This design was run with modified .lib files in place of the original ASAP7 PDK's. Gate delays, capacitances and power were changed (see the excerpt below), so these are not the results of the original ASAP7. The PDK's .lef, .gds and wire RC files are unchanged.

===== src/rtl/elevator_pkg.sv =====
`default_nettype none
// ============================================================
// Package : elevator_pkg
// Shared floor indices, FSM encoding and helpers.
// Rev     : 1.0
// ============================================================
package elevator_pkg;

  localparam int N_FLOORS = 4;

  localparam logic [1:0] S_IDLE = 2'd0;
  localparam logic [1:0] S_UP   = 2'd1;
  localparam logic [1:0] S_DOWN = 2'd2;
  localparam logic [1:0] S_FIRE = 2'd3;

  localparam logic [1:0] FLOOR_G = 2'd0;
  localparam logic [1:0] FLOOR_1 = 2'd1;
  localparam logic [1:0] FLOOR_2 = 2'd2;
  localparam logic [1:0] FLOOR_3 = 2'd3;

  typedef enum logic [1:0] {
    ST_IDLE = S_IDLE,
    ST_UP   = S_UP,
    ST_DOWN = S_DOWN,
    ST_FIRE = S_FIRE
  } state_t;

  function automatic logic [N_FLOORS-1:0] floor_onehot(input logic [1:0] f);
    return N_FLOORS'(1) << f;
  endfunction

endpackage
`default_nettype wire


===== src/rtl/elevator_call_scheduler_if.sv =====
`default_nettype none
// ============================================================
// Interface : elevator_call_scheduler_if
// Call inputs, controller status and request outputs.
// Rev       : 1.0
// ============================================================
interface elevator_call_scheduler_if;
  logic [3:0] btn;
  logic [3:0] bcd_floor;
  logic       door_open;
  logic       firealarm;
  logic       overload;
  logic       reqG;
  logic       reqF1;
  logic       reqF2;
  logic       reqF3;
  logic [3:0] pending;
  logic       dir_up;
  logic       bad_floor;

  modport master (
    output btn, bcd_floor, door_open, firealarm, overload,
    input  reqG, reqF1, reqF2, reqF3, pending, dir_up, bad_floor
  );

  modport slave (
    input  btn, bcd_floor, door_open, firealarm, overload,
    output reqG, reqF1, reqF2, reqF3, pending, dir_up, bad_floor
  );
endinterface
`default_nettype wire


===== src/rtl/call_debounce.sv =====
`default_nettype none
// ============================================================
// Module : call_debounce
// 2-flop synchroniser, saturating debounce counter, press pulse.
// Rev    : 1.0
// ============================================================
module call_debounce #(
  parameter int DB_CYCLES = 4,
  parameter int DB_W      = 3
) (
  input  logic clk,
  input  logic rst,
  input  logic i_btn,
  output logic o_press
);

  localparam logic [DB_W-1:0] c_max = DB_W'(DB_CYCLES);
  localparam logic [DB_W-1:0] c_pre = DB_W'(DB_CYCLES - 1);
  localparam logic [DB_W-1:0] c_one = DB_W'(1);

  logic            r_sync1;
  logic            r_sync2;
  logic [DB_W-1:0] r_cnt;
  logic            r_press;

  always_ff @(posedge clk or posedge rst) begin
    if (rst) begin
      r_sync1 <= 1'b0;
      r_sync2 <= 1'b0;
      r_cnt   <= '0;
      r_press <= 1'b0;
    end else begin
      r_sync1 <= i_btn;
      r_sync2 <= r_sync1;
      if (!r_sync2)
        r_cnt <= '0;
      else if (r_cnt != c_max)
        r_cnt <= r_cnt + c_one;
      // Fires only on the transition into saturation, so a held button yields one event.
      r_press <= r_sync2 && (r_cnt == c_pre);
    end
  end

  assign o_press = r_press;

endmodule
`default_nettype wire


===== src/rtl/elevator_call_scheduler.sv =====
`default_nettype none
// ============================================================
// Module : elevator_call_scheduler
// Debounces floor calls, latches them and issues SCAN-ordered requests.
// Rev    : 1.0
// ============================================================
module elevator_call_scheduler
  import elevator_pkg::*;
#(
  parameter int DB_CYCLES = 4,
  parameter int DB_W      = 3
) (
  input logic                      clk,
  input logic                      rst,
  elevator_call_scheduler_if.slave bus
);

  logic [N_FLOORS-1:0] w_press;
  logic [N_FLOORS-1:0] r_pending;
  logic [N_FLOORS-1:0] r_req;
  logic [N_FLOORS-1:0] w_req_n;
  logic [N_FLOORS-1:0] w_clr;
  state_t              r_state;
  state_t              w_state_n;
  logic                r_dir_up;
  logic                r_bad_floor;
  logic [1:0]          w_cf;
  logic                w_bad;
  logic                w_has_up;
  logic                w_has_dn;
  logic [1:0]          w_up_tgt;
  logic [1:0]          w_dn_tgt;
  logic [1:0]          w_dist_up;
  logic [1:0]          w_dist_dn;
  logic                w_go_up;
  logic [1:0]          w_tgt;

  for (genvar g = 0; g < N_FLOORS; g++) begin : g_btn
    call_debounce #(
      .DB_CYCLES (DB_CYCLES),
      .DB_W      (DB_W)
    ) u_db (
      .clk     (clk),
      .rst     (rst),
      .i_btn   (bus.btn[g]),
      .o_press (w_press[g])
    );
  end

  assign w_cf  = bus.bcd_floor[1:0];
  assign w_bad = |bus.bcd_floor[3:2];
  assign w_clr = (bus.door_open && !w_bad) ? floor_onehot(w_cf) : '0;

  // Nearest pending floor at/above and at/below the car.
  always_comb begin
    w_has_up = 1'b0;
    w_has_dn = 1'b0;
    w_up_tgt = '0;
    w_dn_tgt = '0;
    for (int i = N_FLOORS - 1; i >= 0; i--) begin
      if (r_pending[i] && (i >= int'(w_cf))) begin
        w_has_up = 1'b1;
        w_up_tgt = 2'(i);
      end
    end
    for (int i = 0; i < N_FLOORS; i++) begin
      if (r_pending[i] && (i <= int'(w_cf))) begin
        w_has_dn = 1'b1;
        w_dn_tgt = 2'(i);
      end
    end
    w_dist_up = w_up_tgt - w_cf;
    w_dist_dn = w_cf - w_dn_tgt;
  end

  always_comb begin
    w_state_n = r_state;
    w_req_n   = r_req;
    w_go_up   = 1'b1;
    case (r_state)
      ST_IDLE: w_go_up = w_has_up && (!w_has_dn || (w_dist_up <= w_dist_dn));
      ST_UP:   w_go_up = w_has_up;
      ST_DOWN: w_go_up = !w_has_dn;
      default: w_go_up = 1'b1;
    endcase
    w_tgt = w_go_up ? w_up_tgt : w_dn_tgt;

    if (bus.firealarm) begin
      w_state_n = ST_FIRE;
      w_req_n   = floor_onehot(FLOOR_G);
    end else if (r_state == ST_FIRE) begin
      // Leaving recall keeps reqG for one more cycle while IDLE re-evaluates.
      w_state_n = ST_IDLE;
      w_req_n   = floor_onehot(FLOOR_G);
    end else if (bus.overload || w_bad) begin
      w_state_n = r_state;
      w_req_n   = r_req;
    end else if (r_pending == '0) begin
      w_state_n = ST_IDLE;
      w_req_n   = '0;
    end else begin
      w_state_n = w_go_up ? ST_UP : ST_DOWN;
      w_req_n   = floor_onehot(w_tgt);
    end
  end

  always_ff @(posedge clk or posedge rst) begin
    if (rst) begin
      r_state     <= ST_IDLE;
      r_req       <= '0;
      r_pending   <= '0;
      r_dir_up    <= 1'b1;
      r_bad_floor <= 1'b0;
    end else begin
      r_state     <= w_state_n;
      r_req       <= w_req_n;
      r_bad_floor <= w_bad;
      if (bus.firealarm)
        r_pending <= '0;
      else
        r_pending <= (r_pending | w_press) & ~w_clr;
      if (w_state_n == ST_UP)
        r_dir_up <= 1'b1;
      else if (w_state_n == ST_DOWN)
        r_dir_up <= 1'b0;
    end
  end

  assign bus.reqG      = r_req[FLOOR_G];
  assign bus.reqF1     = r_req[FLOOR_1];
  assign bus.reqF2     = r_req[FLOOR_2];
  assign bus.reqF3     = r_req[FLOOR_3];
  assign bus.pending   = r_pending;
  assign bus.dir_up    = r_dir_up;
  assign bus.bad_floor = r_bad_floor;

endmodule
`default_nettype wire


===== src/flat_wrapper.sv =====
// flat-port wrapper written by rule: the top's interface ports become plain ports
module elevator_call_scheduler_flat import elevator_pkg::*;
#(
  parameter int DB_CYCLES = 4,
  parameter int DB_W      = 3
)
  (clk, rst, bus_btn, bus_bcd_floor, bus_door_open, bus_firealarm, bus_overload, bus_reqG, bus_reqF1, bus_reqF2, bus_reqF3, bus_pending, bus_dir_up, bus_bad_floor);
  elevator_call_scheduler_if bus_i ();
  input logic clk;
  input logic rst;
  input wire logic [$bits(bus_i.btn)-1:0] bus_btn;
  input wire logic [$bits(bus_i.bcd_floor)-1:0] bus_bcd_floor;
  input wire logic [$bits(bus_i.door_open)-1:0] bus_door_open;
  input wire logic [$bits(bus_i.firealarm)-1:0] bus_firealarm;
  input wire logic [$bits(bus_i.overload)-1:0] bus_overload;
  output wire logic [$bits(bus_i.reqG)-1:0] bus_reqG;
  output wire logic [$bits(bus_i.reqF1)-1:0] bus_reqF1;
  output wire logic [$bits(bus_i.reqF2)-1:0] bus_reqF2;
  output wire logic [$bits(bus_i.reqF3)-1:0] bus_reqF3;
  output wire logic [$bits(bus_i.pending)-1:0] bus_pending;
  output wire logic [$bits(bus_i.dir_up)-1:0] bus_dir_up;
  output wire logic [$bits(bus_i.bad_floor)-1:0] bus_bad_floor;
  assign bus_i.btn = bus_btn;
  assign bus_i.bcd_floor = bus_bcd_floor;
  assign bus_i.door_open = bus_door_open;
  assign bus_i.firealarm = bus_firealarm;
  assign bus_i.overload = bus_overload;
  assign bus_reqG = bus_i.reqG;
  assign bus_reqF1 = bus_i.reqF1;
  assign bus_reqF2 = bus_i.reqF2;
  assign bus_reqF3 = bus_i.reqF3;
  assign bus_pending = bus_i.pending;
  assign bus_dir_up = bus_i.dir_up;
  assign bus_bad_floor = bus_i.bad_floor;
  elevator_call_scheduler #(.DB_CYCLES(DB_CYCLES), .DB_W(DB_W)) u_core (.clk(clk), .rst(rst), .bus(bus_i));
endmodule

===== config.mk =====
export PLATFORM = asap7
export DESIGN_NAME = elevator_call_scheduler_flat
export DESIGN_NICKNAME = d
export VERILOG_FILES = /design/src/rtl/elevator_pkg.sv /design/src/rtl/elevator_call_scheduler_if.sv /design/src/rtl/call_debounce.sv /design/src/rtl/elevator_call_scheduler.sv /design/src/flat_wrapper.sv
export SDC_FILE = /design/constraint.sdc
export NUM_CORES = 1
export LEC_CHECK = 0
export BUFFER_PORTS_ARGS = -buffer_cell BUFx2_ASAP7_75t_R
export CORE_UTILIZATION = 58
export CORNER = TC
export DETAILED_ROUTE_END_ITERATION = 10
export PLACE_DENSITY = 0.81
export REMOVE_ABC_BUFFERS = 1
export SYNTH_ARGS = -nofsm -noshare
export SYNTH_HDL_FRONTEND = slang
export SYNTH_SLANG_ARGS = --single-unit
export TC_NLDM_LIB_FILES = /design/modified/asap7sc7p5t_AO_RVT_TT_nldm_211120.lib /design/modified/asap7sc7p5t_INVBUF_RVT_TT_nldm_220122.lib /design/modified/asap7sc7p5t_OA_RVT_TT_nldm_211120.lib /design/modified/asap7sc7p5t_SIMPLE_RVT_TT_nldm_211120.lib /design/modified/asap7sc7p5t_SEQ_RVT_TT_nldm_220123.lib
export TNS_END_PERCENT = 1

===== constraint.sdc =====
# times in ps, capacitances in fF
create_clock -name clk -period 576 [get_ports clk]
set_input_delay 115.2 -clock clk [delete_from_list [all_inputs] [get_ports clk]]
set_output_delay 115.2 -clock clk [all_outputs]
set_load 1 [all_outputs]

===== asap7_excerpts/config.mk =====
# Excerpt of asap7/config.mk
# A value set with ?= is a default, which the design's own settings replace.
export DONT_USE_CELLS          = *x1p*_ASAP7* *xp*_ASAP7*
export DONT_USE_CELLS          += SDF* ICG*
export IO_PLACER_H             ?= M4
export IO_PLACER_V             ?= M5
export PLACE_DENSITY ?= 0.60
export MIN_ROUTING_LAYER       ?= M2
export MIN_CLK_ROUTING_LAYER   ?= M4
export MAX_ROUTING_LAYER       ?= M7

===== asap7_excerpts/tech.lef =====
# Excerpt of asap7/lef/asap7_tech_1x_201209.lef
LAYER M1
  TYPE ROUTING ;
  DIRECTION VERTICAL ;
  PITCH 0.036 ;
  WIDTH 0.018 ;
END M1
LAYER M2
  TYPE ROUTING ;
  DIRECTION HORIZONTAL ;
  WIDTH 0.018 ;
  PITCH 0.045 0.036 ;
END M2
LAYER M3
  TYPE ROUTING ;
  DIRECTION VERTICAL ;
  PITCH 0.036 ;
  WIDTH 0.018 ;
END M3
LAYER M4
  TYPE ROUTING ;
  DIRECTION HORIZONTAL ;
  PITCH 0.048 ;
  WIDTH 0.024 ;
END M4
LAYER M5
  TYPE ROUTING ;
  DIRECTION VERTICAL ;
  PITCH 0.048 ;
  WIDTH 0.024 ;
END M5
LAYER M6
  TYPE ROUTING ;
  DIRECTION HORIZONTAL ;
  PITCH 0.064 ;
  WIDTH 0.032 ;
END M6
LAYER M7
  TYPE ROUTING ;
  DIRECTION VERTICAL ;
  PITCH 0.064 ;
  WIDTH 0.032 ;
  TYPE ROUTING ;
  DIRECTION VERTICAL ;
END M7
# Excerpt of asap7/lef/asap7sc7p5t_28_R_1x_220121a.lef
SITE asap7sc7p5t
  CLASS CORE ;
  SIZE 0.054 BY 0.270 ;
END asap7sc7p5t

===== asap7_excerpts/setRC.tcl =====
# Excerpt of asap7/setRC.tcl
# kohm/um and fF/um, for estimates until the routed wires are extracted.
set_layer_rc -layer M2 -resistance 4.62311E-02 -capacitance 1.84542E-01
set_layer_rc -layer M3 -resistance 3.63251E-02 -capacitance 1.53955E-01
set_layer_rc -layer M4 -resistance 2.03083E-02 -capacitance 1.89434E-01
set_layer_rc -layer M5 -resistance 1.93005E-02 -capacitance 1.71593E-01
set_layer_rc -layer M6 -resistance 1.18619E-02 -capacitance 1.76146E-01
set_layer_rc -layer M7 -resistance 1.25311E-02 -capacitance 1.47030E-01
set_wire_rc -signal -resistance 3.23151E-02 -capacitance 1.73323E-01
set_wire_rc -clock -resistance 5.13971E-02 -capacitance 1.44549E-01

===== asap7_excerpts/modified/cells.lib =====
/* Modified .lib (not the original ASAP7 values) */
/* Excerpt of the modified library that the flow read. It holds, for a selection of cell families,
   the type with the most instances after synthesis of run 1. Some cells of the worst setup path
   after synthesis of run 1 are included. Delay tables are given for some arcs of that path, cut to
   the rows and columns near its slews and loads. Where several tables fit an arc's edges, the
   slowest sets its delay; tables that set no delay on this path are left out. Further tables are
   examples, with their first few index points only. All files have the units and conditions of the
   first. Everything else is left out. */
/* /design/modified/asap7sc7p5t_AO_RVT_TT_nldm_211120.lib (modified) */
library (asap7sc7p5t_AO_RVT_TT_nldm_211120) {
  delay_model : table_lookup;
  capacitive_load_unit (1,ff);
  leakage_power_unit : "1pW";
  time_unit : "1ps";
  voltage_unit : "1V";
  input_threshold_pct_fall : 50;
  input_threshold_pct_rise : 50;
  nom_voltage : 0.7;
  output_threshold_pct_fall : 50;
  output_threshold_pct_rise : 50;
  slew_lower_threshold_pct_fall : 10;
  slew_lower_threshold_pct_rise : 10;
  slew_upper_threshold_pct_fall : 90;
  slew_upper_threshold_pct_rise : 90;
  lu_table_template (delay_template_7x7_x1) {
    variable_1 : input_net_transition;
    variable_2 : total_output_net_capacitance;
  }
  cell (AO21x1_ASAP7_75t_R) {
    area : 0.08748;
    leakage_power () {
      value : 99.4931;
    }
    pin (Y) {
      direction : output;
      function : "(A1 * A2) + (B)";
      max_capacitance : 46.08;
      timing () {
        related_pin : "A2";
        timing_sense : positive_unate;
        timing_type : combinational;
        cell_fall (delay_template_7x7_x1) {
          index_1 ("20, 40");
          index_2 ("0.72, 1.44");
          values ( \
            "40.8426, 46.1132", \
            "49.4832, 54.9801" \
          );
        }
      }
    }
    pin (A1) {
      direction : input;
      capacitance : 0.483742;
    }
    pin (A2) {
      direction : input;
      capacitance : 0.495917;
    }
    pin (B) {
      direction : input;
      capacitance : 0.496541;
    }
  }
  cell (AO221x1_ASAP7_75t_R) {
    area : 0.1458;
    pin (Y) {
      direction : output;
      function : "(A1 * A2) + (B1 * B2) + (C)";
      max_capacitance : 46.08;
      timing () {
        related_pin : "B1";
        timing_sense : positive_unate;
        timing_type : combinational;
        when : "(A1 * !A2 * B2 * !C)";
        cell_fall (delay_template_7x7_x1) {
          index_1 ("10, 20");
          index_2 ("0.72, 1.44");
          values ( \
            "49.2431, 55.5107", \
            "53.9059, 60.1666" \
          );
        }
      }
    }
    pin (A1) {
      direction : input;
      capacitance : 0.410562;
    }
    pin (A2) {
      direction : input;
      capacitance : 0.380717;
    }
    pin (B1) {
      direction : input;
      capacitance : 0.450517;
    }
    pin (B2) {
      direction : input;
      capacitance : 0.42191;
    }
    pin (C) {
      direction : input;
      capacitance : 0.419042;
    }
  }
  cell (AO33x2_ASAP7_75t_R) {
    area : 0.1458;
    pin (Y) {
      direction : output;
      function : "(A1 * A2 * A3) + (B1 * B2 * B3)";
      max_capacitance : 92.16;
      timing () {
        related_pin : "B3";
        timing_sense : positive_unate;
        timing_type : combinational;
        when : "(A1 * A2 * !A3 * B1 * B2)";
        cell_rise (delay_template_7x7_x1) {
          index_1 ("10, 20");
          index_2 ("1.44, 2.88");
          values ( \
            "53.7296, 61.7727", \
            "56.7725, 64.8137" \
          );
        }
      }
    }
    pin (A1) {
      direction : input;
      capacitance : 0.428638;
    }
    pin (A2) {
      direction : input;
      capacitance : 0.3732;
    }
    pin (A3) {
      direction : input;
      capacitance : 0.402084;
    }
    pin (B1) {
      direction : input;
      capacitance : 0.457138;
    }
    pin (B2) {
      direction : input;
      capacitance : 0.407063;
    }
    pin (B3) {
      direction : input;
      capacitance : 0.42546;
    }
  }
}
/* /design/modified/asap7sc7p5t_INVBUF_RVT_TT_nldm_220122.lib (modified) */
library (asap7sc7p5t_INVBUF_RVT_TT_nldm_211120) {
  lu_table_template (delay_template_7x7_x1) {
    variable_1 : input_net_transition;
    variable_2 : total_output_net_capacitance;
  }
  power_lut_template (power_template_7x7_x1) {
    variable_1 : input_transition_time;
    variable_2 : total_output_net_capacitance;
  }
  cell (BUFx6f_ASAP7_75t_R) {
    area : 0.1458;
    leakage_power () {
      value : 200.543;
    }
    pin (Y) {
      direction : output;
      function : "A";
      max_capacitance : 184.32;
      timing () {
        related_pin : "A";
        timing_sense : positive_unate;
        timing_type : combinational;
        cell_rise (delay_template_7x7_x1) {
          index_1 ("20, 40");
          index_2 ("2.88, 5.76, 11.52");
          values ( \
            "27.813, 31.2064, 37.1861", \
            "34.8415, 38.3389, 44.3843" \
          );
        }
        cell_fall (delay_template_7x7_x1) {
          index_1 ("10, 20, 40, 80");
          index_2 ("2.88, 5.76, 11.52");
          values ( \
            "24.937, 28.11, 33.4221", \
            "29.9772, 33.1052, 38.4178", \
            "38.4559, 41.7392, 47.2364", \
            "50.1657, 53.7398, 59.4663" \
          );
        }
      }
    }
    pin (A) {
      direction : input;
      capacitance : 1.19084;
    }
  }
  cell (INVx1_ASAP7_75t_R) {
    area : 0.04374;
    leakage_power () {
      value : 32.23;
    }
    pin (Y) {
      direction : output;
      function : "!A";
      max_capacitance : 46.08;
      timing () {
        related_pin : "A";
        timing_sense : negative_unate;
        timing_type : combinational;
        cell_rise (delay_template_7x7_x1) {
          index_1 ("5, 10, 20");
          index_2 ("0.72, 1.44, 2.88");
          values ( \
            "10.1535, 14.4666, 22.896", \
            "12.7881, 17.0754, 25.45", \
            "17.042, 22.4448, 31.112" \
          );
        }
      }
      internal_power () {
        related_pin : "A";
        rise_power (power_template_7x7_x1) {
          index_1 ("5, 10, 20");
          index_2 ("0.72, 1.44, 2.88");
          values ( \
            "0.113066, 0.116024, 0.118023", \
            "0.1081, 0.110891, 0.111746", \
            "0.106359, 0.108124, 0.111631" \
          );
        }
      }
    }
    pin (A) {
      direction : input;
      capacitance : 0.669522;
    }
  }
}
/* /design/modified/asap7sc7p5t_OA_RVT_TT_nldm_211120.lib (modified) */
library (asap7sc7p5t_OA_RVT_TT_nldm_211120) {
  lu_table_template (delay_template_7x7_x1) {
    variable_1 : input_net_transition;
    variable_2 : total_output_net_capacitance;
  }
  cell (OA211x2_ASAP7_75t_R) {
    area : 0.11664;
    leakage_power () {
      value : 91.8987;
    }
    pin (Y) {
      direction : output;
      function : "(A1 * B * C) + (A2 * B * C)";
      max_capacitance : 92.16;
      timing () {
        related_pin : "A1";
        timing_sense : positive_unate;
        timing_type : combinational;
        cell_rise (delay_template_7x7_x1) {
          index_1 ("5, 10");
          index_2 ("1.44, 2.88");
          values ( \
            "26.5702, 30.7987", \
            "27.9933, 32.2271" \
          );
        }
      }
    }
    pin (A1) {
      direction : input;
      capacitance : 0.575949;
    }
    pin (A2) {
      direction : input;
      capacitance : 0.609951;
    }
    pin (B) {
      direction : input;
      capacitance : 0.464698;
    }
    pin (C) {
      direction : input;
      capacitance : 0.477256;
    }
  }
}
/* /design/modified/asap7sc7p5t_SIMPLE_RVT_TT_nldm_211120.lib (modified) */
library (asap7sc7p5t_SIMPLE_RVT_TT_nldm_211120) {
  lu_table_template (delay_template_7x7_x1) {
    variable_1 : input_net_transition;
    variable_2 : total_output_net_capacitance;
  }
  power_lut_template (power_template_7x7_x1) {
    variable_1 : input_transition_time;
    variable_2 : total_output_net_capacitance;
  }
  cell (AND2x2_ASAP7_75t_R) {
    area : 0.08748;
    leakage_power () {
      value : 70.3994;
    }
    pin (Y) {
      direction : output;
      function : "(A * B)";
      max_capacitance : 92.16;
      timing () {
        related_pin : "A";
        timing_sense : positive_unate;
        timing_type : combinational;
        cell_rise (delay_template_7x7_x1) {
          index_1 ("40, 80, 160");
          index_2 ("1.44, 2.88");
          values ( \
            "34.0308, 38.6441", \
            "40.969, 45.7798", \
            "50.1723, 55.1972" \
          );
        }
      }
      internal_power () {
        related_pin : "B";
        rise_power (power_template_7x7_x1) {
          index_1 ("5, 10, 20");
          index_2 ("1.44, 2.88, 5.76");
          values ( \
            "0.267898, 0.280027, 0.292446", \
            "0.262724, 0.274719, 0.287423", \
            "0.253403, 0.260365, 0.271443" \
          );
        }
      }
    }
    pin (A) {
      direction : input;
      capacitance : 0.546158;
    }
    pin (B) {
      direction : input;
      capacitance : 0.594744;
    }
  }
  cell (NAND2x1_ASAP7_75t_R) {
    area : 0.08748;
    leakage_power () {
      value : 61.1278;
    }
    pin (Y) {
      direction : output;
      function : "(!A) + (!B)";
      max_capacitance : 46.08;
      timing () {
        related_pin : "A";
        timing_sense : negative_unate;
        timing_type : combinational;
        cell_rise (delay_template_7x7_x1) {
          index_1 ("10, 20");
          index_2 ("2.88, 5.76");
          values ( \
            "32.6293, 50.5226", \
            "38.3574, 56.2499" \
          );
        }
      }
    }
    pin (A) {
      direction : input;
      capacitance : 1.19812;
    }
    pin (B) {
      direction : input;
      capacitance : 1.1983;
    }
  }
  cell (NOR2x1_ASAP7_75t_R) {
    area : 0.08748;
    leakage_power () {
      value : 48.4171;
    }
    pin (Y) {
      direction : output;
      function : "(!A * !B)";
      max_capacitance : 46.08;
      timing () {
        related_pin : "A";
        timing_sense : negative_unate;
        timing_type : combinational;
        cell_rise (delay_template_7x7_x1) {
          index_1 ("5, 10");
          index_2 ("0.72, 1.44, 2.88");
          values ( \
            "12.7247, 16.5714, 24.1493", \
            "14.7862, 18.6633, 26.2806" \
          );
        }
      }
    }
    pin (A) {
      direction : input;
      capacitance : 1.02139;
    }
    pin (B) {
      direction : input;
      capacitance : 1.03752;
    }
  }
  cell (OR2x2_ASAP7_75t_R) {
    area : 0.08748;
    leakage_power () {
      value : 91.6135;
    }
    pin (Y) {
      direction : output;
      function : "(A) + (B)";
      max_capacitance : 92.16;
      timing () {
        related_pin : "A";
        timing_sense : positive_unate;
        timing_type : combinational;
        cell_rise (delay_template_7x7_x1) {
          index_1 ("5, 10");
          index_2 ("1.44, 2.88, 5.76");
          values ( \
            "19.0639, 22.5401, 28.7585", \
            "20.8816, 24.3742, 30.5955" \
          );
        }
      }
    }
    pin (A) {
      direction : input;
      capacitance : 0.46618;
    }
    pin (B) {
      direction : input;
      capacitance : 0.479103;
    }
  }
  cell (TIEHIx1_ASAP7_75t_R) {
    area : 0.04374;
    leakage_power () {
      value : 0.491026;
    }
    pin (H) {
      direction : output;
      function : "1";
    }
  }
  cell (XNOR2x2_ASAP7_75t_R) {
    area : 0.16038;
    leakage_power () {
      value : 177.403;
    }
    pin (Y) {
      direction : output;
      function : "(A * B) + (!A * !B)";
      max_capacitance : 92.16;
      timing () {
        related_pin : "A";
        timing_sense : positive_unate;
        timing_type : combinational;
        when : "B";
        cell_rise (delay_template_7x7_x1) {
          index_1 ("5, 10");
          index_2 ("1.44, 2.88");
          values ( \
            "21.8972, 25.5927", \
            "23.0518, 26.7467" \
          );
        }
      }
    }
    pin (A) {
      direction : input;
      capacitance : 0.933749;
    }
    pin (B) {
      direction : input;
      capacitance : 0.902734;
    }
  }
}
/* /design/modified/asap7sc7p5t_SEQ_RVT_TT_nldm_220123.lib (modified) */
library (asap7sc7p5t_SEQ_RVT_TT_nldm_220123) {
  lu_table_template (delay_template_7x7) {
    variable_1 : input_net_transition;
    variable_2 : total_output_net_capacitance;
  }
  power_lut_template (passive_power_template_7x1) {
    variable_1 : input_transition_time;
  }
  cell (DFFASRHQNx1_ASAP7_75t_R) {
    area : 0.37908;
    leakage_power () {
      value : 213.531;
    }
    pin (QN) {
      direction : output;
      function : "IQN";
      max_capacitance : 46.08;
      timing () {
        related_pin : "CLK";
        timing_sense : non_unate;
        timing_type : rising_edge;
        cell_rise (delay_template_7x7) {
          index_1 ("5, 10, 20");
          index_2 ("0.72, 1.44, 2.88");
          values ( \
            "48.2088, 53.0842, 61.1015", \
            "49.8301, 54.7039, 62.7266", \
            "52.9841, 57.8742, 65.8883" \
          );
        }
      }
    }
    pin (CLK) {
      direction : input;
      capacitance : 0.532334;
      internal_power () {
        when : "(!D * !RESETN * !SETN * !QN)";
        rise_power (passive_power_template_7x1) {
          index_1 ("5, 10");
          values ( \
            "0.304396, 0.301083" \
          );
        }
      }
    }
    pin (D) {
      direction : input;
      capacitance : 0.645931;
    }
    pin (RESETN) {
      direction : input;
      capacitance : 0.850758;
    }
    pin (SETN) {
      direction : input;
      capacitance : 1.24137;
    }
    ff (IQN,IQNN) {
      clear : "!SETN";
      clocked_on : "CLK";
      next_state : "!D";
      preset : "!RESETN";
    }
  }
}

Results with the modified .lib:
# Word level (Yosys, flattened, before mapping)
# Index checks and enable logic that the tools add are counted.
[op_classes] n_eq_ne=18 shifts=2 muxes=38 mul=0 order_cmp=7 bitwise=3 n_addsub=6 div=0 n_reduce_logical=20
[ops] operator="$mux W2" count=12
[ops] operator="$mux W3" count=8
[ops] operator="$mux W4" count=6
[ops] operator="$add A3 B1 Y3 const B" count=4
[ops] operator="$eq A3 B2 Y1 const B" count=4
[ops] operator="$logic_and A1 B1 Y1" count=12
[ops] operator="$ne A3 B3 Y1 const B" count=4
[ops] operator="$mux W1" count=11
[ops] operator="$ne A2 B1 Y1 const B" count=4
[ops] operator="$shl A1 B2 Y4 const A" count=2
[ops] operator="$eq A2 B2 Y1 const B" count=3
[ops] operator="$and A4 B4 Y4" count=1
[ops] operator="$eq A2 B1 Y1 const B" count=2
[ops] operator="$ge A1 B2 Y1 const A" count=2
[ops] operator="$le A2 B2 Y1 const A" count=2
[ops] operator="$logic_not A4 Y1" count=1
[ops] operator="$not A4 Y4" count=1
[ops] operator="$or A4 B4 Y4" count=1
[ops] operator="$sub A2 B2 Y2" count=2
[ops] operator="$ne A3 B2 Y1 const B" count=1
[ops] operator="$pmux W1 S3" count=1
[ops] operator="$ge A2 B2 Y1 const A" count=1
[ops] operator="$le A1 B2 Y1 const A" count=1
[ops] operator="$le A2 B2 Y1" count=1
[ops] operator="5 further kinds" count=7
[totals] mem_bits_rw=0 latchBits=0 mem_bits_ro=0 regBits=36 mem_count=0 output_inout_bits=10

# Depth between registers and ports, before layout
# Gate-level depths: netlist of run 1.
[logic_depth] word_depth=18 mapped_depth=10 ltp_nobuf=7

# By module
# Synthesis of run 1 repeated with hierarchy kept, for this count alone.
[unflattened] cells_unflattened=190 hier_area_um2=27.629
[modules_own_cells] module="call_debounce" area_each_um2=3.455 seq_area_each_um2=2.274 cells_each=20 instances=4
[modules_own_cells] module="elevator_call_scheduler" area_each_um2=13.807 seq_area_each_um2=4.549 cells_each=110 instances=1

# Worst setup path after synthesis of run 1
# No wires, ideal clock.
[synth_path] kind="in2reg" from="input port bus_bcd_floor[1]" to="register u_core.r_req[2]" path_stages=9 setup_slack_ps=75.4 t_arrival_ps=483.0 path_cell_list="BUFx5 AO21x1 AO221x1 AO221x1 BUFx6f NAND2x1 AND2x2 AO33x2 BUFx6f"
[synth_via] elab_chain_cells=16
[synth_rtl] element="start: declaration" line="flat_wrapper.sv:12" text="input wire logic [$bits(bus_i.bcd_floor)-1:0] bus_bcd_floor;"
[synth_rtl] element="$ge A2 B2 Y1 / $le A1 B2 Y1 (equally long branches)" line="elevator_call_scheduler.sv:61, elevator_call_scheduler.sv:67"
[synth_rtl] element="$logic_and A1 B1 Y1, on equally long branches" line="elevator_call_scheduler.sv:61, elevator_call_scheduler.sv:67"
[synth_rtl] element="$mux W2 / $mux W1 (equally long branches)" line="elevator_call_scheduler.sv:61, elevator_call_scheduler.sv:67"
[synth_rtl] element="$mux W2, on equally long branches (2 in series)" line="elevator_call_scheduler.sv:61, elevator_call_scheduler.sv:67"
[synth_rtl] element="$sub A2 B2 Y2, on equally long branches" line="elevator_call_scheduler.sv:72, elevator_call_scheduler.sv:73"
[synth_rtl] element="$le A2 B2 Y1" line="elevator_call_scheduler.sv:81" text="ST_IDLE: w_go_up = w_has_up && (!w_has_dn || (w_dist_up <= w_dist_dn));"
[synth_rtl] element="$logic_or A1 B1 Y1" line="elevator_call_scheduler.sv:81"
[synth_rtl] element="$logic_and A1 B1 Y1" line="elevator_call_scheduler.sv:81"
[synth_rtl] element="$pmux W1 S3" line="elevator_call_scheduler.sv:80" text="case (r_state)"
[synth_rtl] element="$mux W2 (*)" line="elevator_call_scheduler.sv:86" text="w_tgt = w_go_up ? w_up_tgt : w_dn_tgt;"
[synth_rtl] element="$shl A1 B2 Y4 (*)" line="elevator_pkg.sv:29" text="return N_FLOORS'(1) << f;"
[synth_rtl] element="$mux W4 (*)" line="elevator_call_scheduler.sv:98" text="end else if (r_pending == '0) begin"
[synth_rtl] element="$mux W4 (*)" line="elevator_call_scheduler.sv:95" text="end else if (bus.overload || w_bad) begin"
[synth_rtl] element="$mux W4 (*)" line="elevator_call_scheduler.sv:91" text="end else if (r_state == ST_FIRE) begin"
[synth_rtl] element="$mux W4 (*)" line="elevator_call_scheduler.sv:88" text="if (bus.firealarm) begin"
[synth_rtl] element="end signal: assignment" line="elevator_call_scheduler.sv:116" text="r_req <= w_req_n;"
[synth_rtl] element="end: declaration" line="elevator_call_scheduler.sv:20" text="logic [N_FLOORS-1:0] r_req;"
# Mark *: on every way between the ends. The rest lies on a longest branch, timed or not. The select of a mux whose other input is x is not followed.
# A chain may end at the register's enable or synchronous reset.

# Final worst setup path of run 1
[layout_path] from="register u_core.r_pending[1], in the netlist u_core.bus.pending[1]" to="register u_core.r_req[2]"
[layout_via] elab_chain_cells=15
[layout_rtl] element="start: declaration" line="elevator_call_scheduler.sv:19" text="logic [N_FLOORS-1:0] r_pending;"
[layout_rtl] element="start signal: assignment" line="elevator_call_scheduler.sv:121" text="r_pending <= (r_pending | w_press) & ~w_clr;"
[layout_rtl] element="$logic_and A1 B1 Y1" line="elevator_call_scheduler.sv:67" text="if (r_pending[i] && (i <= int'(w_cf))) begin"
[layout_rtl] element="$mux W1" line="elevator_call_scheduler.sv:67"
[layout_rtl] element="$mux W2 (2 in series)" line="elevator_call_scheduler.sv:67"
[layout_rtl] element="$sub A2 B2 Y2" line="elevator_call_scheduler.sv:73" text="w_dist_dn = w_cf - w_dn_tgt;"
[layout_rtl] element="$le A2 B2 Y1" line="elevator_call_scheduler.sv:81"
[layout_rtl] element="$logic_or A1 B1 Y1" line="elevator_call_scheduler.sv:81"
[layout_rtl] element="$logic_and A1 B1 Y1" line="elevator_call_scheduler.sv:81"
[layout_rtl] element="$pmux W1 S3" line="elevator_call_scheduler.sv:80"
[layout_rtl] element="$mux W2" line="elevator_call_scheduler.sv:86"
[layout_rtl] element="$shl A1 B2 Y4" line="elevator_pkg.sv:29"
[layout_rtl] element="$mux W4 (*)" line="elevator_call_scheduler.sv:98"
[layout_rtl] element="$mux W4 (*)" line="elevator_call_scheduler.sv:95"
[layout_rtl] element="$mux W4 (*)" line="elevator_call_scheduler.sv:91"
[layout_rtl] element="$mux W4 (*)" line="elevator_call_scheduler.sv:88"
# Marked as above.

# Use of the excerpt's cells after synthesis of run 1
[synth_cell_usage] cell="DFFASRHQNx1" count=36 area_um2=13.647
[synth_cell_usage] cell="INVx1" count=29 area_um2=1.268
[synth_cell_usage] cell="AND2x2" count=13 area_um2=1.137
[synth_cell_usage] cell="AO21x1" count=11 area_um2=0.962
[synth_cell_usage] cell="NOR2x1" count=11 area_um2=0.962
[synth_cell_usage] cell="OA211x2" count=6 area_um2=0.700
[synth_cell_usage] cell="AO221x1" count=5 area_um2=0.729
[synth_cell_usage] cell="BUFx6f" count=5 area_um2=0.729
[synth_cell_usage] cell="XNOR2x2" count=4 area_um2=0.642
[synth_cell_usage] cell="NAND2x1" count=4 area_um2=0.350
[synth_cell_usage] cell="OR2x2" count=4 area_um2=0.350
[synth_cell_usage] cell="AO33x2" count=1 area_um2=0.146
[synth_cell_usage] cell="TIEHIx1" count=1 area_um2=0.044
[synth_cell_usage] cell="other types (18)" count=42 area_um2=4.666
[synth_cell_usage] cell="total" count=172 area_um2=26.331

# Cell delays on the worst setup path before layout of run 1
# No wires, ideal clock.
[synth_path_start] kind="in2reg" port_arrival_ps=115.2
[synth_arcs] cell="BUFx5" arc="A->Y" edge_in_out="fall->fall" in_slew_ps=0.0 load_cap_fF=5.71 cell_delay_ps=33.2
[synth_arcs] cell="AO21x1" arc="A2->Y" edge_in_out="fall->fall" in_slew_ps=21.0 load_cap_fF=0.45 cell_delay_ps=39.3
[synth_arcs] cell="AO221x1" arc="B1->Y" edge_in_out="fall->fall" in_slew_ps=14.7 load_cap_fF=0.42 cell_delay_ps=48.8
[synth_arcs] cell="AO221x1" arc="B2->Y" edge_in_out="fall->fall" in_slew_ps=17.9 load_cap_fF=1.19 cell_delay_ps=58.3
[synth_arcs] cell="BUFx6f" arc="A->Y" edge_in_out="fall->fall" in_slew_ps=26.9 load_cap_fF=5.51 cell_delay_ps=35.8
[synth_arcs] cell="NAND2x1" arc="A->Y" edge_in_out="fall->rise" in_slew_ps=16.1 load_cap_fF=3.27 cell_delay_ps=38.5
[synth_arcs] cell="AND2x2" arc="A->Y" edge_in_out="rise->rise" in_slew_ps=56.2 load_cap_fF=0.43 cell_delay_ps=33.5
[synth_arcs] cell="AO33x2" arc="B3->Y" edge_in_out="rise->rise" in_slew_ps=11.0 load_cap_fF=1.19 cell_delay_ps=52.6
[synth_arcs] cell="BUFx6f" arc="A->Y" edge_in_out="rise->rise" in_slew_ps=27.0 load_cap_fF=0.65 cell_delay_ps=27.6
[synth_path_end] t_arrival_ps=483.0 required_ps=558.4 setup_slack_ps=75.4

Results with the modified .lib:
==> summary.txt, run 1 <==
Cells along the critical path -> INVx6, AO21x1, AO221x1, AO221x1, NAND2x1, AND2x2, AO33x2
Relative slew margins -> 59.44%
Synth Warn # -> 1
Clock Latency Late Sink -> 78 ps
CP bufs+invs -> 1
Die area -> 76.34 um2
Clock power share -> 32.1%
Seq pwr share -> 47.3%
Critical Path RT -> 636 ps
Setup TNS -> 0 ps
CP Data Arrival Time -> 553 ps
ANT nets after route -> 0
Drt drc -> 0
Dominant cell type by count on the critical path -> AO221x1
TritonCTS Buffers -> 5
Final Cycle Share -> 85.52%
Share of cells above drive strength 1 -> 32.03%
Finished Cell Area -> 30.90 um2
Nature of the critical path endpoint -> flip-flop
CTS max path bufs -> 2
Family with the most delay on the worst path -> compound AO/OA/AOI/OAI gates
Reg-to-Reg Start -> u_core.bus.pending[1]
Post-route setup slack -> 83.39 ps
Core ar. -> 43.39 um2
Unrepaired setup endpoints after global routing -> false
Total gr overflow -> 0
Largest area contributor in the netlist -> DFFASRHQNx1
CP Class -> reg -> reg
Post-synth top flop -> DFFASRHQNx1
Top-level I/O count -> 23
H-tree depth -> 2
Hold Crit Start -> bus_btn[3]
Synth Instances -> 172
Iter 0 DRT Violations -> 75
WL final -> 411 um
Top post-synthesis cells by area -> DFFASRHQNx1, INVx1, AND2x2
Power Internal -> 0.1030 mW
Initial core utilization -> 60.68%
Buffers added on ports -> 22
Global-route wire length before repair -> 691 um
Synth Cell Area -> 26.33 um2
Post-synth top area share -> 51.83%
Hold WC Path Type -> in -> reg
# diodes -> 0
Post-CTS Setup Bufs -> 0
Max Fclk -> 2030 MHz
Die Wd -> 8.737 um
Clock tree from TritonCTS -> built
P&R area growth vs syn -> 17.33%
CTS clk-pin slew, worst paths -> 54 ps
Number of global-route vias before repair -> 1,581
Sequential fraction of the synthesis area -> 51.83%
Switching power -> 0.04882 mW
Top cells by count, synth -> DFFASRHQNx1, INVx1, AND2x2, AO21x1, NOR2x1
Placed Area -> 30.06 um2
Pre-CTS setup slack -> 12.10 ps
Gpl congestion -> 0.5157
Worst-path maximum fanout -> 8
Nets -> 243
Fillers -> 219
Pre-Repair DR Iteration Count -> 3
P per Cell Area -> 4916 mW/mm2
Critical Path Start -> u_core.bus.pending[1]
Via count -> 1,712
Post-synthesis async set-or-reset flop share -> 100.0%
Net Sw Frac -> 32.15%
Cts repair resizes -> 0
Number of cell rows -> 24
Leak -> 13.58 nW
Dpl hpwl -> 311.6 um
# setup viols final -> 0
Root Buffer -> BUFx2
Worst slew pin tran -> 129.8 ps
Tot Pwr -> 0.1519 mW
Yosys reg bits -> 36
Combinational share of power -> 20.7%
Final Max Slew Viols -> 0
CP max stage cell -> AO221x1
Hold-fix buffers, CTS -> 0
Avg Cell Area, Syn -> 0.1531 um2
CP peak stage delay -> 94 ps
Startpoint types -> flip-flop
Synth cell types -> 31
CTS Sinks -> 36
Routed len/inst -> 1.473 um
Largest net degree at the start of global routing -> 20
Min Tclk post-route -> 492.6 ps
Die height -> 8.737 um
Status -> complete, no violations
Hold violation count in the final report -> 0
Worst Skew -> 7.618 ps
Total track usage -> 7.029%
Max-cap viol count -> 0
Worst vdd ir -> 1.016 mV
Most common cell in the netlist -> DFFASRHQNx1
Vias per std cell -> 6.136
## cell usage in the layout, fill, tap and decap left out, types with 3 or more instances in the layout
cell type	instances
NAND2x1	4
INVx2	3
OR3x1	4
AO21x1	11
TIEHIx1	36
XNOR2x2	4
OA211x2	6
AND3x1	8
BUFx2	27
OA21x2	3
OR2x2	4
XOR2x2	4
OAI21x1	4
AND2x2	13
DFFASRHQNx1	36
AO221x1	5
NOR2x1	11
INVx1	28
AOI21x1	3
## path summary, 6_finish.rpt
| kind | end | depth (start not counted) | slack, ps |
|---|---|---|---|
| setup / recovery | u_core.r_req[2] | 7 | 83 |
| hold reg to reg | u_core.g_btn[0].u_db.r_sync2 | 1 | 40 |
| hold / removal | u_core.g_btn[3].u_db.r_sync1 | 1 | 36 |
| setup reg to reg | u_core.r_req[2] | 7 | 83 |
| max in group asynchronous | u_core.g_btn[2].u_db.r_cnt[1] | 3 | 381 |
| min in group asynchronous | u_core.g_btn[1].u_db.r_cnt[1] | 2 | 70 |
## metrics by stage
step	hold slack, ps	instances	utilization [%]
4_1_cts	32.90	279	71.20
2_1_floorplan	49.22	199	-
5_1_grt	29.06	279	71.20
3_5_place_dp	49.56	271	69.29
3_3_place_gp	49.73	271	69.29
6_report	35.50	279	71.20
## layer usage
layer,vias to the layer above,wire length (um),global-route usage [%],part of all wire [%]
M6,0,0,0,0
M1,636,-,-,-
M3,101,208,14.10,51
M7,-,0,0,0
M2,961,148,14.94,36
M4,14,38,3.003,9.2
M5,0,16,2.525,3.9
## logic make-up (layout without fill, tap and decap cells)
logic type	Yosys count	after routing	share of synthesized area [%]
AND/OR/NAND/NOR	48	48	16.50
buffers and inverters	41	65	10.19
AO/OA/AOI/OAI	38	38	16.45
flip-flops	36	36	51.83
XOR/XNOR	8	8	4.873
other	1	36	0.1661
## registers in the layout (all words and copies together) (netlist names)
| name | flops |
|---|---|
| u_core.g_btn.u_db.r_sync1 | 4 |
| u_core.g_btn.u_db.r_cnt | 12 |
| u_core.bus.bad_floor | 1 |
| u_core.bus.dir_up | 1 |
| u_core.g_btn.u_db.o_press | 4 |
| u_core.g_btn.u_db.r_sync2 | 4 |
| u_core.r_state | 2 |
| u_core.r_req | 4 |
| u_core.bus.pending | 4 |
## power by group through the flow
stage	logic, mW	registers [mW]	clock network [mW]
2_1_floorplan	0.0255	0.0734	0
3_3_place_gp	0.0305	0.0738	0
3_5_place_dp	0.0311	0.0740	0
4_1_cts	0.0313	0.0717	0.0495
5_1_grt	0.0329	0.0721	0.0514
6_report	0.0314	0.0718	0.0487
## cell type report
type,count,area (um2),share of cell area [%]
sequential,36,13.65,44.17
multi-input combinational,94,9.958,32.23
timing repair buffer,24,1.779,5.757
inverter,33,1.706,5.521
tie,36,1.575,5.097
tap,48,1.400,4.530
clock buffer,6,0.6853,2.218
clock inverter,2,0.1458,0.4719
No activity file was read; power rests on OpenSTA's default activity.
==> inputs of run 2 (changes only) <==
--- a/config.mk
+++ b/config.mk
@@ -5,7 +5,7 @@
 export SDC_FILE = /design/constraint.sdc
 export NUM_CORES = 1
 export LEC_CHECK = 0
-export BUFFER_PORTS_ARGS = -buffer_cell BUFx2_ASAP7_75t_R
+export BUFFER_PORTS_ARGS = -buffer_cell BUFx3_ASAP7_75t_R
 export CORE_UTILIZATION = 58
 export CORNER = TC
 export DETAILED_ROUTE_END_ITERATION = 10
Results with the modified .lib:
==> summary.txt, run 2 (synthesis results as in run 1) <==
Worst Skew -> 6.876 ps (-0.7413 ps)
Relative slew margins -> 59.70% (+0.26 points)
Gpl congestion -> 0.5228 (+1.4%)
Vias per std cell -> 5.975 (-2.6%)
Die Wd -> 8.737 um (unchanged)
Hold WC Path Type -> in -> reg
Leak -> 13.86 nW (+2.0%)
Sum of routed wire segments on M2 -> 141 um (-4.7%)
M4 WL post-DR -> 34 um (-11%)
Drt drc -> 0 (unchanged)
Nets -> 243 (unchanged)
WL final -> 393 um (-4.4%)
Most frequent cells in the layout -> DFFASRHQNx1, TIEHIx1, INVx1
Hold Crit Start -> bus_btn[0]
Max Fclk -> 2022 MHz (-0.38%)
Unrepaired setup endpoints after global routing -> false
CTS max path bufs -> 2 (unchanged)
Core ar. -> 43.39 um2 (unchanged)
Hold violation count in the final report -> 0 (unchanged)
Global-route wire length before repair -> 680 um (-1.6%)
TritonCTS Buffers -> 5 (unchanged)
Buffers added on ports -> 22 (unchanged)
Share of cells above drive strength 1 -> 32.03% (unchanged)
Routed len/inst -> 1.409 um (-4.4%)
Max reg flops -> 12 (unchanged)
Finished Cell Area -> 30.98 um2 (+0.28%)
Hold-fix buffers, CTS -> 0 (unchanged)
Nature of the critical path endpoint -> flip-flop
Sequential Area -> 13.65 um2 (unchanged)
P&R area growth vs syn -> 17.67%
CTS Sinks -> 36 (unchanged)
Placed Area -> 30.38 um2 (+1.1%)
Cts repair resizes -> 0 (unchanged)
Tot Pwr -> 0.1418 mW (-6.7%)
Iter 0 DRT Violations -> 40 (-47%)
Startpoint types -> flip-flop
CP Data Arrival Time -> 552 ps (about the same)
Worst-path maximum fanout -> 8 (unchanged)
Largest Register -> u_core.g_btn.u_db.r_cnt
Worst reg2reg setup slack -> 82 ps (-2 ps)
Dpl hpwl -> 305.7 um (-1.9%)
CP peak stage delay -> 94 ps (about the same)
Final Cycle Share -> 85.85% (+0.32 points)
CP Class -> reg -> reg
Total track usage -> 6.836% (-0.19 points)
CP bufs+invs -> 1 (unchanged)
Worst vdd ir -> 1.055 mV (+3.9%)
# diodes -> 0 (unchanged)
H-tree depth -> 2 (unchanged)
Clock tree from TritonCTS -> built
Initial core utilization -> 60.68% (unchanged)
Die height -> 8.737 um (unchanged)
CP max stage cell -> AO221x1
Multi-input logic area -> 9.958 um2 (unchanged)
Number of global-route vias before repair -> 1,582 (+0.063%)
Clock Latency Late Sink -> 77 ps (-2 ps)
Status -> complete, no violations
Number of cell rows -> 24 (unchanged)
Die area -> 76.34 um2 (unchanged)
Post-CTS Setup Bufs -> 0 (unchanged)
Dominant cell type by count on the critical path -> AO221x1
Total gr overflow -> 0 (unchanged)
Worst slew pin tran -> 129.0 ps (-0.8174 ps)
Min Tclk post-route -> 494.5 ps (+1.869 ps)
Max-cap viol count -> 0 (unchanged)
CTS clk-pin slew, worst paths -> 50 ps (-4 ps)
Critical Path RT -> 634 ps (-2 ps)
Root Buffer -> BUFx2
Via count -> 1,667 (-2.6%)
Reg-to-Reg Start -> u_core.bus.pending[1]
Cells along the critical path -> INVx6, AO21x1, AO221x1, AO221x1, NAND2x1, AND2x2, AO33x2
Pre-Repair DR Iteration Count -> 3 (unchanged)
Largest net degree at the start of global routing -> 20 (unchanged)
Final Max Slew Viols -> 0 (unchanged)
M3 wire len -> 203 um (-2.4%)
Family with the most delay on the worst path -> compound AO/OA/AOI/OAI gates
ANT nets after route -> 0 (unchanged)
# setup viols final -> 0 (unchanged)
P per Cell Area -> 4575 mW/mm2 (-6.9%)
Critical Path Start -> u_core.bus.pending[1]
Fillers -> 239 (+9.1%)
Top-level I/O count -> 23 (unchanged)
Setup TNS -> 0 ps (unchanged)
[run 2: cell count changes in the layout (fill, tap and decap cells not counted)]
cell | previous run | this run
BUFx2 | 27 | 5
INVx2 | 3 | 4
BUFx16f | 1 | 0
BUFx4f | 0 | 1
INVx4 | 1 | 0
BUFx3 | 2 | 24
[run 2: path summary, 6_finish.rpt]
path,to,cells after the start
worst max-delay path,u_core.r_req[2],7
worst min-delay path,u_core.g_btn[0].u_db.r_sync1,1
worst max register to register,u_core.r_req[2],7
worst min register to register,u_core.g_btn[0].u_db.r_sync2,1
max in group asynchronous,u_core.g_btn[0].u_db.r_cnt[2],3
min in group asynchronous,u_core.g_btn[1].u_db.r_cnt[1],2
[run 2: worst register-to-register path, delay by kind of cell (launching register included)]
kind,cells,stage delay (ps)
and+or+nand+nor,2,115
buffers and inverters,1,24
DFF,1,93
AOI/OAI and AO/OA,4,245
[run 2: layer usage]
metal	GRT usage, %	part of all wire [%]
M7	0	0
M5	2.525	3.1
M3	13.72	52
M4	2.574	8.7
M6	0	0
M2	14.76	36
[run 2: metrics by stage]
stage	std cells	setup WS, ps	hold WS, ps	util (%)
global route	279	62.97	28.61	71.40
detailed placement	271	30.44	49.56	70.03
finish	279	81.52	35.70	71.40
global placement	271	36.60	49.59	70.03
floorplan	199	84.39	49.22	-
CTS	279	81.87	33.86	71.40
[run 2: final cells by class]
class	count	share of cell area [%]
Inverter	33	5.506
Multi-Input combinational cell	94	32.14
Tie cell	36	5.082
Clock buffer	6	1.553
Clock inverter	2	0.3765
Sequential cell	36	44.05
Timing Repair Buffer	24	6.776
Tap cell	48	4.518
[run 2: power by group]
group	leakage [nW]	internal, mW	switching (mW)
clock network	0.298	0.0121	0.0259
logic	9.23	0.0172	0.0149
registers	4.33	0.0661	0.00560
==> inputs of run 3 (changes only) <==
--- a/config.mk
+++ b/config.mk
@@ -6,10 +6,10 @@
 export NUM_CORES = 1
 export LEC_CHECK = 0
 export BUFFER_PORTS_ARGS = -buffer_cell BUFx3_ASAP7_75t_R
-export CORE_UTILIZATION = 58
+export CORE_UTILIZATION = 52
 export CORNER = TC
 export DETAILED_ROUTE_END_ITERATION = 10
-export PLACE_DENSITY = 0.81
+export PLACE_DENSITY = 0.77
 export REMOVE_ABC_BUFFERS = 1
 export SYNTH_ARGS = -nofsm -noshare
 export SYNTH_HDL_FRONTEND = slang
==> constraint.sdc (replaced) <==
# times in ps, capacitances in fF
create_clock -name clk -period 410 [get_ports clk]
set_input_delay 82 -clock clk [delete_from_list [all_inputs] [get_ports clk]]
set_output_delay 82 -clock clk [all_outputs]
set_load 1 [all_outputs]
Results with the modified .lib:
==> summary.txt, run 3 (synthesis results as in run 1) <==
Sum of routed wire segments on M2 -> 145 um (+2.8%)
Tot Pwr -> 0.2201 mW (+55%)
Max-cap viol count -> 0 (unchanged)
Root Buffer -> BUFx2
CP Class -> reg -> reg
Max Fclk -> 2214 MHz (+9.5%)
Die area -> 83.10 um2 (+8.9%)
Initial core utilization -> 53.02% (-7.7 points)
Hold violation count in the final report -> 0 (unchanged)
Top-level I/O count -> 23 (unchanged)
Total gr overflow -> 0 (unchanged)
ANT nets after route -> 0 (unchanged)
Final Cycle Share -> 110.2% (+24 points)
Fillers -> 251 (+5.0%)
Dpl hpwl -> 311.8 um (+2.0%)
Hold Slack -> 25.75 ps (-9.955 ps)
Switching power -> 0.06748 mW (+46%)
CTS max path bufs -> 2 (unchanged)
P&R area growth vs syn -> 26.86%
Pre-Repair DR Iteration Count -> 3 (unchanged)
Leak -> 15.89 nW (+15%)
Most common cell after layout, fill and taps aside -> BUFx3
Vias per std cell -> 5.570 (-6.8%)
CTS clk-pin slew, worst paths -> 53 ps (+2 ps)
CP Data Arrival Time -> 527 ps (-25 ps)
Worst vdd ir -> 2.015 mV (+91%)
Final Max Slew Viols -> 0 (unchanged)
Status -> complete, but fails checks
Largest net degree at the start of global routing -> 22 (+10%)
TritonCTS Buffers -> 5 (unchanged)
Worst-path maximum fanout -> 6 (-2)
Seq pwr share -> 45.5% (-5.1 points)
H-tree depth -> 2 (unchanged)
Combinational share of power -> 22.9% (+0.3 points)
Iter 0 DRT Violations -> 36 (-10%)
Placed Instances -> 292 (+7.7%)
Relative slew margins -> 64.81% (+5.1 points)
Net Sw Frac -> 30.66% (-2.1 points)
Clock tree from TritonCTS -> built
# setup viols final -> 5 (+5)
Worst Skew -> 8.378 ps (+1.502 ps)
Reg2Reg Depth -> 8 (+1)
Hold WC Path Type -> in -> reg
# diodes -> 0 (unchanged)
Nature of the critical path endpoint -> flip-flop
M3 wire len -> 209 um (+3.0%)
Clock Latency Late Sink -> 79 ps (+2 ps)
Most frequent cells in the layout -> BUFx3, DFFASRHQNx1, TIEHIx1
Share of cells above drive strength 1 -> 38.34% (+6.3 points)
Nets -> 265 (+9.1%)
Power Internal -> 0.1526 mW (+60%)
Clock power share -> 31.6% (+4.8 points)
Post-route setup slack -> -41.66 ps (-123.2 ps)
Pre-CTS setup slack -> -80.03 ps (-110.5 ps)
WL final -> 405 um (+3.1%)
Critical Path RT -> 485 ps (-148 ps)
Die Wd -> 9.116 um (+4.3%)
Number of global-route vias before repair -> 1,658 (+4.8%)
Core ar. -> 49.66 um2 (+14%)
M4 WL post-DR -> 38 um (+12%)
Gpl congestion -> 0.5522 (+5.6%)
Buffers added on ports -> 22 (unchanged)
Global-route wire length before repair -> 688 um (+1.2%)
CTS Sinks -> 36 (unchanged)
Routed len/inst -> 1.328 um (-5.7%)
Total track usage -> 6.782% (-0.054 points)
Unrepaired setup endpoints after global routing -> true
Number of cell rows -> 26 (+8.3%)
Die height -> 9.116 um (+4.3%)
P per Cell Area -> 6588 mW/mm2 (+44%)
Max reg flops -> 12 (unchanged)
Drt drc -> 0 (unchanged)
Largest Register -> u_core.g_btn.u_db.r_cnt
Failing checks -> setup timing
Min Tclk post-route -> 451.7 ps (-42.82 ps)
Startpoint types -> flip-flop
Via count -> 1,699 (+1.9%)
Non-Filler Instances -> 305 (+9.3%)
Hold Path Depth -> 2 (+1)
Worst slew pin tran -> 112.6 ps (-16.37 ps)
run 3: final cells by class:
cell class	instances	area [um2]	share of cell area, %
Multi-Input combinational cell	94	9.973	29.86
Tie cell	36	1.575	4.714
Timing Repair Buffer	46	4.141	12.40
Clock inverter	1	0.05832	0.1746
Clock buffer	7	0.7873	2.357
Tap cell	52	1.516	4.539
Inverter	33	1.706	5.107
Sequential cell	36	13.65	40.86
run 3: repair_timing:
item	4_1_cts	5_1_grt
hold buffers	4	0
hold endpoints to repair	4	0
pin swaps	4	0
resized for setup	2	1
endpoints found under the setup margin	6	7
setup buffers	1	0
cloned	0	0
run 3: per-layer routing:
metal / track usage [%] / up-vias / share of wire (%)
M1: - / 680 / -
M2: 14.66 / 911 / 36
M3: 13.49 / 92 / 52
M4: 3.083 / 16 / 9.4
M5: 1.987 / 0 / 2.7
M6: 0 / 0 / 0
M7: 0 / - / 0
run 3: stage by stage:
stage          area (um2)  utilization, %  TNS [ps]
3_5_place_dp        32.05           64.53    -361.5
6_report            33.40           67.26    -136.9
3_3_place_gp        32.05           64.53    -322.9
4_1_cts             33.34           67.15    -129.7
2_1_floorplan       26.87               -    -91.24
5_1_grt             33.40           67.26    -203.1
run 3: power by group through the flow:
stage                     sequential [mW]  clock (mW)  combinational, mW
after global routing                0.101      0.0732             0.0529
after detailed placement            0.103           0             0.0486
after CTS                           0.100      0.0707             0.0502
after global placement              0.103           0             0.0483
after floorplan                     0.103           0             0.0358
final                               0.100      0.0695             0.0505
run 3: path summary, 6_finish.rpt:
check                      slack [ps]                             to                          from
min in group asynchronous          30  u_core.g_btn[3].u_db.r_cnt[1]                           rst
max reg2reg                       -42                u_core.r_req[2]         u_core.bus.pending[1]
max                               -42                u_core.r_req[2]         u_core.bus.pending[1]
min reg2reg                        49   u_core.g_btn[3].u_db.r_sync2  u_core.g_btn[3].u_db.r_sync1
max in group asynchronous         260          u_core.bus.pending[0]                           rst
min                                26   u_core.g_btn[0].u_db.r_sync1                    bus_btn[0]
run 3: worst max-delay path, cell delays in order (launching register included):
cell and delay (ps):
DFFASRHQNx1 83, INVx6 21, AO21x1 43, AO221x1 56, AO221x2 82, BUFx3 42
OR2x2 29, AND2x2 26, AO33x2 67
